[src/rtl/instructions.sv]
// rtl/instructions.sv - shared ICU types: sequencer state and instruction word
// Purpose: types shared by the ICU sequencer and the blocks around it.
//   seq_state_t   : sequencer control state (IDLE/LOAD/RUN/HALT)
//   opcode_t      : 4-bit ICU opcode
//   instruction_t : opcode plus instruction address field
package instructions;

  typedef enum logic [1:0] {
    S_IDLE = 2'd0,
    S_LOAD = 2'd1,
    S_RUN  = 2'd2,
    S_HALT = 2'd3
  } seq_state_t;

  typedef enum logic [3:0] {
    OP_NOPO = 4'h0, OP_LD   = 4'h1, OP_LDC  = 4'h2, OP_AND  = 4'h3,
    OP_ANDC = 4'h4, OP_OR   = 4'h5, OP_ORC  = 4'h6, OP_XNOR = 4'h7,
    OP_STO  = 4'h8, OP_STOC = 4'h9, OP_IEN  = 4'hA, OP_OEN  = 4'hB,
    OP_JMP  = 4'hC, OP_RTN  = 4'hD, OP_SKZ  = 4'hE, OP_NOPF = 4'hF
  } opcode_t;

  localparam int unsigned INSTR_ADDR_W = 12;

  typedef struct packed {
    opcode_t                  opcode;
    logic [INSTR_ADDR_W-1:0]  addr;
  } instruction_t;

endpackage

[src/rtl/return_stack.sv]
// rtl/return_stack.sv - LIFO of return addresses for the ICU sequencer
// Purpose: holds return addresses pushed by JMP and popped by RTN.
// Ports:
//   clk, rst            : clock, synchronous active-high reset (clears depth only)
//   push, push_data     : store push_data on top (caller never pushes when full)
//   pop                 : discard top entry (caller never pops when empty)
//   top                 : current top entry, valid while depth > 0
//   depth, full, empty  : occupancy
module return_stack #(
  parameter int ADDR        = 12,
  parameter int STACK_DEPTH = 4
) (
  input  logic                              clk,
  input  logic                              rst,
  input  logic                              push,
  input  logic [ADDR-1:0]                   push_data,
  input  logic                              pop,
  output logic [ADDR-1:0]                   top,
  output logic [$clog2(STACK_DEPTH+1)-1:0]  depth,
  output logic                              full,
  output logic                              empty
);

  localparam int DW = $clog2(STACK_DEPTH+1);
  localparam int IW = (STACK_DEPTH > 1) ? $clog2(STACK_DEPTH) : 1;

  logic [ADDR-1:0] mem_q [STACK_DEPTH];
  logic [DW-1:0]   depth_q;
  logic [IW-1:0]   wr_idx;
  logic [IW-1:0]   rd_idx;

  assign wr_idx = IW'(depth_q);
  assign rd_idx = IW'(depth_q - DW'(1));

  assign top   = mem_q[rd_idx];
  assign depth = depth_q;
  assign full  = (depth_q == DW'(STACK_DEPTH));
  assign empty = (depth_q == '0);

  always_ff @(posedge clk) begin
    if (rst) begin
      depth_q <= '0;
    end else if (push) begin
      depth_q <= depth_q + DW'(1);
    end else if (pop) begin
      depth_q <= depth_q - DW'(1);
    end
  end

  // Entries are not cleared on reset; depth alone decides what is valid.
  always_ff @(posedge clk) begin
    if (push) begin
      mem_q[wr_idx] <= push_data;
    end
  end

endmodule

[src/rtl/icu_sequencer.sv]
// rtl/icu_sequencer.sv - program counter sequencer for a 1-bit ICU
// Purpose: steps the program counter through load and run phases, handles
//   JMP/RTN through a return stack, SKZ skips and flag_f halts.
// Ports:
//   clk, rst              : clock, synchronous active-high reset
//   load_en, program_write: program load mode request / one word written
//   start                 : begin (from IDLE) or resume (from HALT)
//   jmp, rtn, skz, rr     : ICU control flags and result register
//   flag_f                : halt request
//   target                : jump address
//   pc, running, depth    : program address, RUN indicator, stack occupancy
//   err_ovf, err_unf      : sticky stack overflow / underflow
module icu_sequencer
  import instructions::*;
#(
  parameter int ADDR        = 12,
  parameter int STACK_DEPTH = 4
) (
  input  logic                              clk,
  input  logic                              rst,
  input  logic                              load_en,
  input  logic                              program_write,
  input  logic                              start,
  input  logic                              jmp,
  input  logic                              rtn,
  input  logic                              skz,
  input  logic                              rr,
  input  logic                              flag_f,
  input  logic [ADDR-1:0]                   target,
  output logic [ADDR-1:0]                   pc,
  output logic                              running,
  output logic [$clog2(STACK_DEPTH+1)-1:0]  depth,
  output logic                              err_ovf,
  output logic                              err_unf
);

  seq_state_t      state_q;
  logic [ADDR-1:0] pc_q;
  logic            running_q;
  logic            err_ovf_q;
  logic            err_unf_q;

  logic            stk_push;
  logic            stk_pop;
  logic [ADDR-1:0] stk_top;
  logic            stk_full;
  logic            stk_empty;
  logic            in_run;

  // Stack strobes follow the RUN priority: flag_f blocks all, rtn beats jmp,
  // so push and pop are never raised together.
  assign in_run   = (state_q == S_RUN);
  assign stk_pop  = in_run && !flag_f && rtn && !stk_empty;
  assign stk_push = in_run && !flag_f && !rtn && jmp && !stk_full;

  return_stack #(
    .ADDR        (ADDR),
    .STACK_DEPTH (STACK_DEPTH)
  ) u_return_stack (
    .clk       (clk),
    .rst       (rst),
    .push      (stk_push),
    .push_data (pc_q + ADDR'(1)),
    .pop       (stk_pop),
    .top       (stk_top),
    .depth     (depth),
    .full      (stk_full),
    .empty     (stk_empty)
  );

  always_ff @(posedge clk) begin
    if (rst) begin
      state_q   <= S_IDLE;
      pc_q      <= '0;
      running_q <= 1'b0;
      err_ovf_q <= 1'b0;
      err_unf_q <= 1'b0;
    end else begin
      case (state_q)
        S_IDLE: begin
          if (load_en) begin
            state_q <= S_LOAD;
          end else if (start) begin
            state_q   <= S_RUN;
            running_q <= 1'b1;
          end
        end
        S_LOAD: begin
          // Leaving load mode rewinds to address 0 for execution.
          if (!load_en) begin
            state_q <= S_IDLE;
            pc_q    <= '0;
          end else if (program_write) begin
            pc_q <= pc_q + ADDR'(1);
          end
        end
        S_RUN: begin
          if (flag_f) begin
            state_q   <= S_HALT;
            running_q <= 1'b0;
          end else if (rtn) begin
            if (stk_empty) begin
              pc_q      <= pc_q + ADDR'(1);
              err_unf_q <= 1'b1;
            end else begin
              pc_q <= stk_top;
            end
          end else if (jmp) begin
            // A full stack loses the return address but the jump is still taken.
            pc_q <= target;
            if (stk_full) begin
              err_ovf_q <= 1'b1;
            end
          end else if (skz && !rr) begin
            pc_q <= pc_q + ADDR'(2);
          end else begin
            pc_q <= pc_q + ADDR'(1);
          end
        end
        S_HALT: begin
          if (start) begin
            state_q   <= S_RUN;
            running_q <= 1'b1;
            pc_q      <= pc_q + ADDR'(1);
          end
        end
        default: begin
          state_q   <= S_IDLE;
          running_q <= 1'b0;
        end
      endcase
    end
  end

  assign pc      = pc_q;
  assign running = running_q;
  assign err_ovf = err_ovf_q;
  assign err_unf = err_unf_q;

endmodule

[config.mk]
export PLATFORM = asap7
export DESIGN_NAME = icu_sequencer
export DESIGN_NICKNAME = d
export VERILOG_FILES = /design/src/rtl/instructions.sv /design/src/rtl/return_stack.sv /design/src/rtl/icu_sequencer.sv
export SDC_FILE = /design/constraint.sdc
export NUM_CORES = 1
export LEC_CHECK = 0
export BUFFER_PORTS_ARGS = -buffer_cell BUFx2_ASAP7_75t_R
export CAP_MARGIN = 20
export CORE_MARGIN = 1
export CORE_UTILIZATION = 54
export CORNER = BC
export CTS_CLUSTER_DIAMETER = 40
export DETAILED_ROUTE_END_ITERATION = 7
export GPL_TIMING_DRIVEN = 1
export PLACE_DENSITY = 0.85
export SLEW_MARGIN = 10
export SYNTH_ARGS = -nofsm -noshare
export SYNTH_HDL_FRONTEND = slang
export SYNTH_HIERARCHICAL = 1
export SYNTH_MINIMUM_KEEP_SIZE = 0
export SYNTH_SLANG_ARGS = --single-unit
[constraint.sdc]
# times in ps, capacitances in fF
create_clock -name clk -period 229 [get_ports clk]
set_input_delay 11.45 -clock clk [delete_from_list [all_inputs] [get_ports clk]]
set_output_delay 11.45 -clock clk [all_outputs]
set_load 10 [all_outputs]
== Yosys cells after proc, flatten, opt, wreduce, memory -nomap -nowiden ==
Memory sizes are Yosys's and may differ from the RTL's.
Cells that the tools add are included.
W data, S select, Z words.
Storage, ports and cells
  memories kept: 1
  input port bits: 22
  register bits: 20
  logic and storage cells: 67
  bits in writable memories: 48
  output and inout port bits: 18
Memory list
  u_return_stack.mem_q: words 4, width 12, read ports 1, clocked after Yosys merged registers in 0, wr ports 1, line return_stack.sv:27  | logic [ADDR-1:0] mem_q [STACK_DEPTH];
Cells by class
  bitwise operators: 2
  equality and inequality tests: 10
  reduce and logical (&&, ||, !) cells: 22
  add/sub/neg operators: 4
  muxes and demuxes: 22
Operator list (count)
  $mux W12: 8
  $pmux W12 S3: 1
  $add A12 B1 Y12 const B: 1
  $add A12 B2 Y12 const B: 1
  $ne A2 B2 Y1 const B: 5
  $mux W2: 4
  $pmux W2 S4: 1
  $reduce_and A4 Y1: 2
  $logic_and A1 B1 Y1: 7
  $mux W3: 2
  $reduce_bool A3 Y1: 2
  $logic_not A1 Y1: 5
  $mux W1: 5
  $reduce_and A5 Y1: 1
  $eq A2 B2 Y1 const B: 2
  $add A3 B1 Y3 const B: 1
  $eq A3 B3 Y1 const B: 1
  $logic_not A3 Y1: 1
  $ne A3 B3 Y1 const B: 1
  $pmux W1 S3: 1
  $reduce_and A3 Y1: 1
  $sub A3 B1 Y3 const B: 1
  $eq A2 B1 Y1 const B: 1
  $logic_not A2 Y1: 1
  other kinds (3): 4

== Logic depth before layout (Yosys ltp) ==
Gate-level depths: netlist of the first run.
  depth in word-level cells: 7
  gate-level depth with buffers: 11
  depth with buffers taken out: 8

== Modules after synthesis ==
Netlist of the first run, hierarchy kept.
Modules (own cells, without submodules)
  return_stack: area an instance 34.263 µm², seq. area each 14.872 µm², instances 1, cells an instance 263
  icu_sequencer: area an instance 25.690 µm², seq. area each 4.957 µm², instances 1, cells an instance 227

== Worst setup path before layout of the first run ==
OpenSTA, ideal clock, no wires.
  path kind: reg2reg
  from: register u_return_stack.depth_q[0] (netlist: u_return_stack/depth[0])
  to: register pc_q[0] (netlist: pc[0])
  slack: -14.2 ps
  cell stages (with the launch flop): 10
  arrival: 233.1 ps
  path buffers: 1
  clock period less this slack: 243.2 ps
  path through: DFFHQNx1 INVx1 BUFx2 OA211x2 AO21x1 AO21x1 AO32x1 AO21x1 AO32x1 OA211x2
On the way
  cells in the longest elaborated chain, start to end: 6
  elaborated cells on any way between the ends: 7
  classes of those cells: 1 x add/sub; 4 x mux; 1 x reduce/logical; 1 x memory
RTL lines
  from (decl): line return_stack.sv:28  | logic [DW-1:0] depth_q;
  from (signal assigned): line return_stack.sv:44  | depth_q <= depth_q + DW'(1);
  from (signal assigned): line return_stack.sv:46  | depth_q <= depth_q - DW'(1);
  $sub A3 B1 Y3: line return_stack.sv:33  | assign rd_idx = IW'(depth_q - DW'(1));
  $mem_v2 Z4 W12
  via stk_top[0]: line icu_sequencer.sv:45  | logic [ADDR-1:0] stk_top;
  $mux W12: line icu_sequencer.sv:102  | if (stk_empty) begin
  $mux W12: line icu_sequencer.sv:101  | end else if (rtn) begin
  $mux W12: line icu_sequencer.sv:98  | if (flag_f) begin
  $pmux W12 S3: line icu_sequencer.sv:79  | case (state_q)
  to (signal assigned): line icu_sequencer.sv:103  | pc_q <= pc_q + ADDR'(1);
  to (signal assigned): line icu_sequencer.sv:106  | pc_q <= stk_top;
  to (signal assigned): line icu_sequencer.sv:110  | pc_q <= target;
  to (decl): line icu_sequencer.sv:38  | logic [ADDR-1:0] pc_q;
The timed path passes the listed nets, and every way through them passes these cells. The select of a mux whose other input is x is not followed.
A chain may end at the register's enable or synchronous reset.

== Final worst setup path of the first run ==
  from: register pc_q[0] (netlist: pc[0])
  to: register pc_q[11] (netlist: pc[11])
On the way
  cells in the longest elaborated chain, start to end: 6
  elaborated cells on any way between the ends: 11
  classes of those cells: 2 x add/sub; 9 x mux
RTL lines
  from (signal assigned): line icu_sequencer.sv:94  | pc_q <= pc_q + ADDR'(1);
  from (signal assigned): line icu_sequencer.sv:103
  from (signal assigned): line icu_sequencer.sv:106
  $add A12 B1 Y12 or $add A12 B2 Y12 (tied branches)
  $mux W12: line icu_sequencer.sv:114  | end else if (skz && !rr) begin
  $mux W12: line icu_sequencer.sv:108  | end else if (jmp) begin
  $mux W12: line icu_sequencer.sv:101
  $mux W12: line icu_sequencer.sv:98
  $pmux W12 S3 (*): line icu_sequencer.sv:79
Every way passes the cells marked *; elsewhere a longest branch is shown, timed or not. The select of a mux whose other input is x is not followed.

==> results.cfg, run 1 <==
[outcome]
status = completed

[power]
totalPowerFinal_mw = 1.25
swShare_pct = 28.5
p_sw_mw = 0.358
power.share.combinational_pct = 23.4
pwr-share-clk_pct = 32.7
cellPowerDensity_mw_per_mm2 = 18300
vdd_drop_max_mv = 9.65
p_int_mw = 0.896
leakage_nw = 47.9
seqPwrFrac_pct = 44.0

[placed_design]
placed_cells = 603
portBuffers = 39
gp_congestion = 0.558
place_ws_ps = 7.63
dp_hpwl_um = 929

[cts]
tritoncts = built
cts.sinks = 68
cts_buffers = 9
clk_latency_ps = 48
clkTransAtPathRegs_ps = 26
cts_htree_levels = 3
cts-root-buf = BUFx2
clock_path_buffers = 2

[logic_synthesis]
yosys_warnings = 33
syn_avg_cell_area_um2 = 0.122
ys_ff_latch = 68
ys_seq_area_share_pct = 33.1
syn_nets = 512
yosysUniqueCellTypes = 36
synthCells = 490
synth_area_um2 = 60.0

[floorplan]
dieArea_um2 = 157
coreArea_um2 = 107
ios = 40
start_util_pct = 55.8
die_w_um = 12.5
num_rows = 38
dieHeight_um = 12.5

[setup_path]
cp-startpoint = pc[0]
path_cells = BUFx3 > INVx1 > AOI21x1 > BUFx6f > OR4x1 > XNOR2x2 > AO221x1 > OA21x2
rr_startpoint = pc[0]
critPathMaxFanout = 15
crit_path_start_kind = flip-flop
cpPeakStageDelay_ps = 43
crit_arrival_ps = 263
cp.required_ps = 269
critPathKind = flip-flop to flip-flop
cp-end-kind = flip-flop
crit_slowest_cell = DFFHQNx1

[timing]
finalSetupViolCount = 0
max_freq_mhz = 4470
fin_skew_ps = 5.03
fin_setup_tns_ps = 0
worstMarginPinSlew_ps = 78.2
fin_crit_ps = 224
layout_setup_ws_ps = 5.42
rsz0062_at_grt = no
slew_viol_final = 0
hold-worst-slack_ps = 3.49
period_share_pct = 97.6
finalHoldViolCount = 0
slew_headroom_pct = 75.6

[hold_path]
hold_class = input port to flip-flop
hold_start = start

[global_route]
grt_pass1_vias = 4351
grt_max_degree = 33
grt_usage_pct = 10.3
busiest_layer = M2
m2_usage_pct = 24.0
grt_overflow_total = 0
grtUsagem3_pct = 20.9
grt_pass1_wl_mm = 2.05
m4_usage_pct = 2.76

[detailed_routing]
vias = 4602
antenna_left = 0
viasPerCell = 7.21
drt_iter0_markers = 108
drt-wirelength-per-cell_um = 1.99
routed_wl_mm = 1.27
drt_pass1_iterations = 4
drc = 0

[cells_and_area]
stdcell_count = 638
final_common_cell = AO21x1
final_cell_mix = AO21x1 (79), DFFHQNx1 (67), BUFx2 (63)
area_growth_pct = 14.2
fillers = 499
final_nets = 579
drive_gt1_share_pct = 39.3
n_antenna_cell = 0

[flow_run]
cap_violations = 0
## metal layers
layer | up-vias | wire [um]
M1 | 1807 | -
M2 | 2390 | 441
M3 | 354 | 616
M4 | 51 | 166
M5 | 0 | 43
M6 | 0 | 0
M7 | - | 0
## layout make-up
type	count	area (um2)	area share [%]
clock inverters	3	0.219	0.320
flip-flops and latches	68	19.8	29.0
repair buffers	94	7.73	11.3
clock buffers	13	2.00	2.92
multi-input cells	341	34.5	50.4
inverters	43	1.97	2.88
well taps	76	2.22	3.24
## stage by stage
| stage | area (um2) | utilization (%) |
|---|---|---|
| final | 68.4 | 63.7 |
| after global routing | 68.4 | 63.7 |
| after CTS | 67.9 | 63.1 |
| after detailed placement | 64.7 | 60.2 |
| after global placement | 64.7 | 60.2 |
| after floorplan | 60.1 | - |
## cells in the mapped netlist (all sizes together)
library cell / number / area share [%]
AOI21: 8 / 1.6
AND3: 20 / 2.9
AND2: 14 / 2.0
AO21: 86 / 13
DFFHQN: 68 / 33
OR5: 1 / 0.22
AO31: 2 / 0.78
AO32: 6 / 1.2
BUF: 38 / 6.2
OA222: 1 / 0.29
OA211: 19 / 3.7
OA31: 2 / 0.73
XOR2: 1 / 0.27
OR4: 5 / 0.85
OAI21: 21 / 4.1
XNOR2: 12 / 3.3
INV: 43 / 3.3
NOR3: 1 / 0.27
AO221: 6 / 1.5
OR2: 21 / 3.1
OR3: 12 / 1.8
AOI211: 1 / 0.29
NOR2: 53 / 7.8
NAND2: 19 / 2.8
AND4: 1 / 0.17
OA21: 27 / 4.6
AOI221: 2 / 0.68
## cells by family after synthesis
| group | after synthesis | synth area share (%) |
|---|---|---|
| AO/OA/AOI/OAI | 181 | 32.1 |
| XOR/XNOR | 13 | 3.53 |
| buffers and inverters | 81 | 9.44 |
| flip-flops | 68 | 33.1 |
| AND/OR/NAND/NOR | 147 | 21.9 |
## power by group through the flow
stage | clock (mW) | sequential (mW) | combinational [mW]
CTS | 0.411 | 0.551 | 0.285
global placement | 0 | 0.569 | 0.275
global route | 0.426 | 0.554 | 0.303
detailed placement | 0 | 0.569 | 0.279
floorplan | 0 | 0.568 | 0.231
finish | 0.410 | 0.551 | 0.293
## worst max-delay path, delay by kind of cell, from the launching register on
| family | cells | cell delay (ps) |
|---|---|---|
| xor+xnor | 1 | 21 |
| buf+inv | 3 | 64 |
| flops | 1 | 43 |
| compound gates | 3 | 56 |
| simple gates | 1 | 27 |
## repair_timing
action,4_1_cts,5_1_grt
resized for setup,0,1
endpoints found under the hold margin,8,2
setup buffers,0,4
endpoints found under the setup margin,0,4
hold buffers,13,2
## sequential cells by signal (all words and copies together), names as in the netlist
name / count
u_return_stack/mem_q: 48
pc: 12
u_return_stack/depth: 3
state_q: 2
err_ovf: 1
err_unf: 1
running: 1
## path summary, 6_finish.rpt
check | cells after the start | slack (ps) | endpoint
worst max-delay path | 8 | 5 | pc[11]
worst min-delay path | 4 | 3 | state_q[1]
worst max register to register | 8 | 5 | pc[11]
worst min register to register | 2 | 48 | err_unf
Note: power is estimated with default switching activity, not from simulation.
==> inputs of run 2 (changes only) <==
--- a/config.mk
+++ b/config.mk
@@ -14,6 +14,7 @@
 export DETAILED_ROUTE_END_ITERATION = 7
 export GPL_TIMING_DRIVEN = 1
 export PLACE_DENSITY = 0.85
+export RECOVER_POWER = 25
 export SLEW_MARGIN = 10
 export SYNTH_ARGS = -nofsm -noshare
 export SYNTH_HDL_FRONTEND = slang
==> run 2 against run 1 <==
Effect of this change: critical path depth unchanged; cell count unchanged; flip-flop and latch count unchanged; die area unchanged; via count about the same; register-to-register slack about the same; clock skew unchanged.
==> results.cfg, run 2 (synthesis results as in run 1) <==
[power]
cellPowerDensity_mw_per_mm2 = 18300
leakage_nw = 47.8
p_sw_mw = 0.357
seqPwrFrac_pct = 44.0
power.share.combinational_pct = 23.3
vdd_drop_max_mv = 9.65
pwr-share-clk_pct = 32.7
swShare_pct = 28.5
p_int_mw = 0.895

[timing]
fin_setup_tns_ps = 0
finalSetupViolCount = 0
slew_headroom_pct = 75.6
period_share_pct = 97.6
rsz0062_at_grt = no
finalHoldViolCount = 0
fin_crit_ps = 224
fin_skew_ps = 5.03
layout_setup_ws_ps = 5.40
worstMarginPinSlew_ps = 78.2
max_freq_mhz = 4470
slew_viol_final = 0

[cells_and_area]
drive_gt1_share_pct = 39.3
regMostFlops = u_return_stack/mem_q
n_antenna_cell = 0
final_common_cell = AO21x1
final_nets = 579
area_growth_pct = 14.1
final_cell_mix = AO21x1 (79), DFFHQNx1 (67), BUFx2 (65)
largest_register_ffs = 48

[floorplan]
dieHeight_um = 12.5
ios = 40
coreArea_um2 = 107
num_rows = 38
die_w_um = 12.5
start_util_pct = 55.8
dieArea_um2 = 157

[detailed_routing]
drc = 0
wl_m3_um = 616
routed_wl_mm = 1.27
wl_m4_um = 166
drt_pass1_iterations = 4
viasPerCell = 7.22
drt-wirelength-per-cell_um = 1.99
vias = 4604
antenna_left = 0
m2_length_um = 442
drt_iter0_markers = 108

[placed_design]
portBuffers = 39
dp_hpwl_um = 929
gp_congestion = 0.558
place_ws_ps = 7.63

[setup_path]
reg2reg_depth = 8
crit_arrival_ps = 263
critPathKind = flip-flop to flip-flop
cp.required_ps = 269
crit_path_start_kind = flip-flop
cp-end-kind = flip-flop
critPathMaxFanout = 15

[hold_path]
whs_path_depth = 4
hold_class = input port to flip-flop

[cts]
cts_buffers = 9
clk_latency_ps = 48
cts_htree_levels = 3
clock_path_buffers = 2
tritoncts = built
clkTransAtPathRegs_ps = 26
cts-root-buf = BUFx2
cts.sinks = 68

[global_route]
grt_usage_pct = 10.3
grt_max_degree = 33
grt_pass1_wl_mm = 2.05
grt_pass1_vias = 4351
grt_overflow_total = 0

[flow_run]
cap_violations = 0

[outcome]
status = completed
run 2: changes by cell type in the layout (fill, tap and decap cells not counted):
cell	delta
BUFx3	-2
BUFx2	+2
run 2: through the flow:
| step | power [mW] | instances | utilization, % | area [um2] | hold slack (ps) |
|---|---|---|---|---|---|
| after floorplan | 0.798 | 490 | - | 60.1 | 6.18 |
| after global placement | 0.844 | 603 | 60.2 | 64.7 | 29.4 |
| after detailed placement | 0.848 | 603 | 60.2 | 64.7 | 29.6 |
| after CTS | 1.25 | 632 | 63.1 | 67.9 | 0.389 |
| after global routing | 1.28 | 638 | 63.6 | 68.4 | 0.238 |
| final | 1.25 | 638 | 63.6 | 68.4 | 3.50 |
run 2: final cells by class:
class | instances | area, um2
fill | 501 | 39.1
multi-input combinational | 341 | 34.5
sequential | 68 | 19.8
timing repair buffer | 94 | 7.70
tap | 76 | 2.22
clock buffer | 13 | 2.00
inverter | 43 | 1.97
clock inverter | 3 | 0.219
run 2: final timing paths:
kind,endpoint,slack (ps),startpoint
setup / recovery,pc[11],5,pc[0]
hold / removal,state_q[1],3,start
setup reg to reg,pc[11],5,pc[0]
hold reg to reg,err_unf,48,err_unf
run 2: layer usage:
metal,part of all wire [%],global-route usage (%),vias to the layer above
M7,0,0,-
M6,0,0,0
M5,3.4,2.53,0
M4,13,2.76,51
M3,49,20.9,354
M2,35,24.0,2392
M1,-,-,1807
run 2: what timing repair did:
action | CTS | global route
setup endpoints to repair | 0 | 4
gates resized for setup | 0 | 1
hold endpoints to repair | 8 | 2
hold buffers | 13 | 2
setup buffers | 0 | 4
run 2: worst max-delay path, cell delays in order, from the launching register on:
cell and delay, ps:
DFFHQNx1 43, BUFx3 27, INVx1 16, AOI21x1 22
BUFx6f 22, OR4x1 27, XNOR2x2 21, AO221x1 18
OA21x2 16
run 2: power groups by stage:
| stage | logic (mW) | clock network, mW | registers (mW) |
|---|---|---|---|
| finish | 0.292 | 0.409 | 0.551 |
| global route | 0.302 | 0.426 | 0.554 |
| CTS | 0.285 | 0.411 | 0.551 |
| detailed placement | 0.279 | 0 | 0.569 |
| global placement | 0.275 | 0 | 0.569 |
| floorplan | 0.231 | 0 | 0.568 |
==> inputs of run 3 (changes only) <==
--- a/config.mk
+++ b/config.mk
@@ -8,12 +8,13 @@
 export BUFFER_PORTS_ARGS = -buffer_cell BUFx2_ASAP7_75t_R
 export CAP_MARGIN = 20
 export CORE_MARGIN = 1
-export CORE_UTILIZATION = 54
+export CORE_UTILIZATION = 56
 export CORNER = BC
+export CTS_BUF_LIST = BUFx8_ASAP7_75t_R
 export CTS_CLUSTER_DIAMETER = 40
 export DETAILED_ROUTE_END_ITERATION = 7
 export GPL_TIMING_DRIVEN = 1
-export PLACE_DENSITY = 0.85
+export PLACE_DENSITY = 0.87
 export RECOVER_POWER = 25
 export SLEW_MARGIN = 10
 export SYNTH_ARGS = -nofsm -noshare
==> run 3 against run 2 <==
Effect of this change: sequential share of layout area is essentially flat; core utilization is 0.93 points higher; global-route usage rose by 0.40 points; sequential power grew 0.7%; clock-buffer cell count fell by 3; largest cell class unchanged; combinational power down 2%; setup slack better by 1.9 ps.
==> results.cfg, run 3 (synthesis results as in run 1) <==
[floorplan]
dieArea_um2 = 152
ios = 40
dieHeight_um = 12.3
coreArea_um2 = 106
start_util_pct = 56.7
die_w_um = 12.3
num_rows = 38

[timing]
rsz0062_at_grt = no
finalHoldViolCount = 0
slew_headroom_pct = 74.5
fin_setup_tns_ps = 0
slew_viol_final = 0
finalSetupViolCount = 0
fin_crit_ps = 222
fin_skew_ps = 3.11
max_freq_mhz = 4510
worstMarginPinSlew_ps = 81.6
period_share_pct = 96.8
hold-worst-slack_ps = 3.11

[cells_and_area]
final_nets = 573
regMostFlops = u_return_stack/mem_q
largest_register_ffs = 48
stdcell_count = 632
final_cell_mix = AO21x1 (79), DFFHQNx1 (67), BUFx2 (54)
n_antenna_cell = 0
area_growth_pct = 14.0
final_common_cell = AO21x1
drive_gt1_share_pct = 38.7

[detailed_routing]
drt_pass1_iterations = 4
vias = 4642
routed_wl_mm = 1.30
drc = 0
viasPerCell = 7.34
drt-wirelength-per-cell_um = 2.06
antenna_left = 0
drt_iter0_markers = 115

[cts]
cts_buffers = 9
cts.sinks = 68
clk_latency_ps = 41
cts_htree_levels = 3
clkTransAtPathRegs_ps = 15
tritoncts = built
clock_path_buffers = 2
cts-root-buf = BUFx8
postCtsSetupBuffers = 0

[setup_path]
cp.required_ps = 265
cpPeakStageDelay_ps = 52
path_buf_inv = 1
rr_startpoint = state_q[0]
cp-endpoint = u_return_stack/mem_q[3][7]
worst-path-stages = 7
critPathKind = flip-flop to flip-flop
r2r_end = u_return_stack/mem_q[3][7]
crit_path_start_kind = flip-flop
cp-end-kind = flip-flop
crit_slowest_cell = DFFHQNx2
critPathMaxFanout = 16
cpMostUsedCell = AND3x1
path_cells = NAND2x1 > AND3x1 > AND3x1 > AND3x1 > BUFx3 > NOR2x1 > AO21x2
crit_family = simple AND/OR/NAND/NOR gates
crit_arrival_ps = 258
reg2reg_depth = 7
reg2reg_slack_ps = 7
cp-startpoint = state_q[0]

[hold_path]
hold_class = input port to flip-flop

[outcome]
status = completed

[global_route]
grt_overflow_total = 0
grt_usage_pct = 10.7
grt_pass1_wl_mm = 2.10
grt_pass1_vias = 4375
grt_max_degree = 25

[power]
power.share.combinational_pct = 22.9
swShare_pct = 30.2
pwr-share-clk_pct = 32.9
totalPowerFinal_mw = 1.26
p_int_mw = 0.876
leakage_nw = 47.9
seqPwrFrac_pct = 44.3
p_sw_mw = 0.379
vdd_drop_max_mv = 6.89
cellPowerDensity_mw_per_mm2 = 18400

[placed_design]
gp_congestion = 0.576
dp_hpwl_um = 943
portBuffers = 39
placed_cells = 608

[flow_run]
cap_violations = 0
==> run 3: cell type report <==
| type | count | area (um2) |
|---|---|---|
| inverter | 43 | 1.97 |
| tap | 76 | 2.22 |
| clock buffer | 10 | 1.75 |
| multi-input combinational | 341 | 34.5 |
| timing repair buffer | 88 | 7.32 |
| fill | 535 | 37.5 |
| sequential | 68 | 19.8 |
| clock inverter | 6 | 0.773 |
==> run 3: worst min path at each step <==
stage | startpoint | end | slack (ps) | cells past startpoint
finish | target[4] | pc[4] | 3 | 4
global route | target[4] | pc[4] | 3 | 4
CTS | target[4] | pc[4] | 3 | 4
detailed placement | rst | u_return_stack/depth[2] | 30 | 2
global placement | rst | u_return_stack/depth[2] | 30 | 2
floorplan | rst | u_return_stack/depth[0] | 6 | 1
==> run 3: repair_timing <==
| item | CTS | global route |
|---|---|---|
| hold buffers | 8 | 0 |
| endpoints found under the hold margin | 8 | 0 |
| setup endpoints to repair | 0 | 2 |
| gates resized for setup | 0 | 1 |
==> run 3: layer usage <==
layer	global-route usage, %	wire length (um)	up-vias
M7	0	0	-
M6	0.749	3	0
M5	2.27	35	2
M4	1.98	141	46
M3	22.4	660	357
M2	24.6	460	2442
M1	-	-	1795
==> run 3: tightest hold or removal path: cells and delay by family <==
family          cells  cell delay [ps]
compound gates      3               33
buf+inv             1               11
==> run 3: through the flow <==
stage | utilization [%] | area [um2] | setup WS [ps]
6_report | 64.6 | 68.3 | 7.27
4_1_cts | 64.7 | 68.4 | 9.34
5_1_grt | 64.6 | 68.3 | 2.05
3_5_place_dp | 61.7 | 65.3 | 9.56
3_3_place_gp | 61.7 | 65.3 | 11.2
2_1_floorplan | - | 60.1 | 0.480
==> run 3: power by group through the flow <==
stage / combinational [mW] / clock [mW] / sequential (mW)
6_report: 0.287 / 0.413 / 0.555
5_1_grt: 0.298 / 0.426 / 0.558
4_1_cts: 0.286 / 0.412 / 0.556
3_5_place_dp: 0.281 / 0 / 0.570
3_3_place_gp: 0.278 / 0 / 0.569
2_1_floorplan: 0.231 / 0 / 0.568
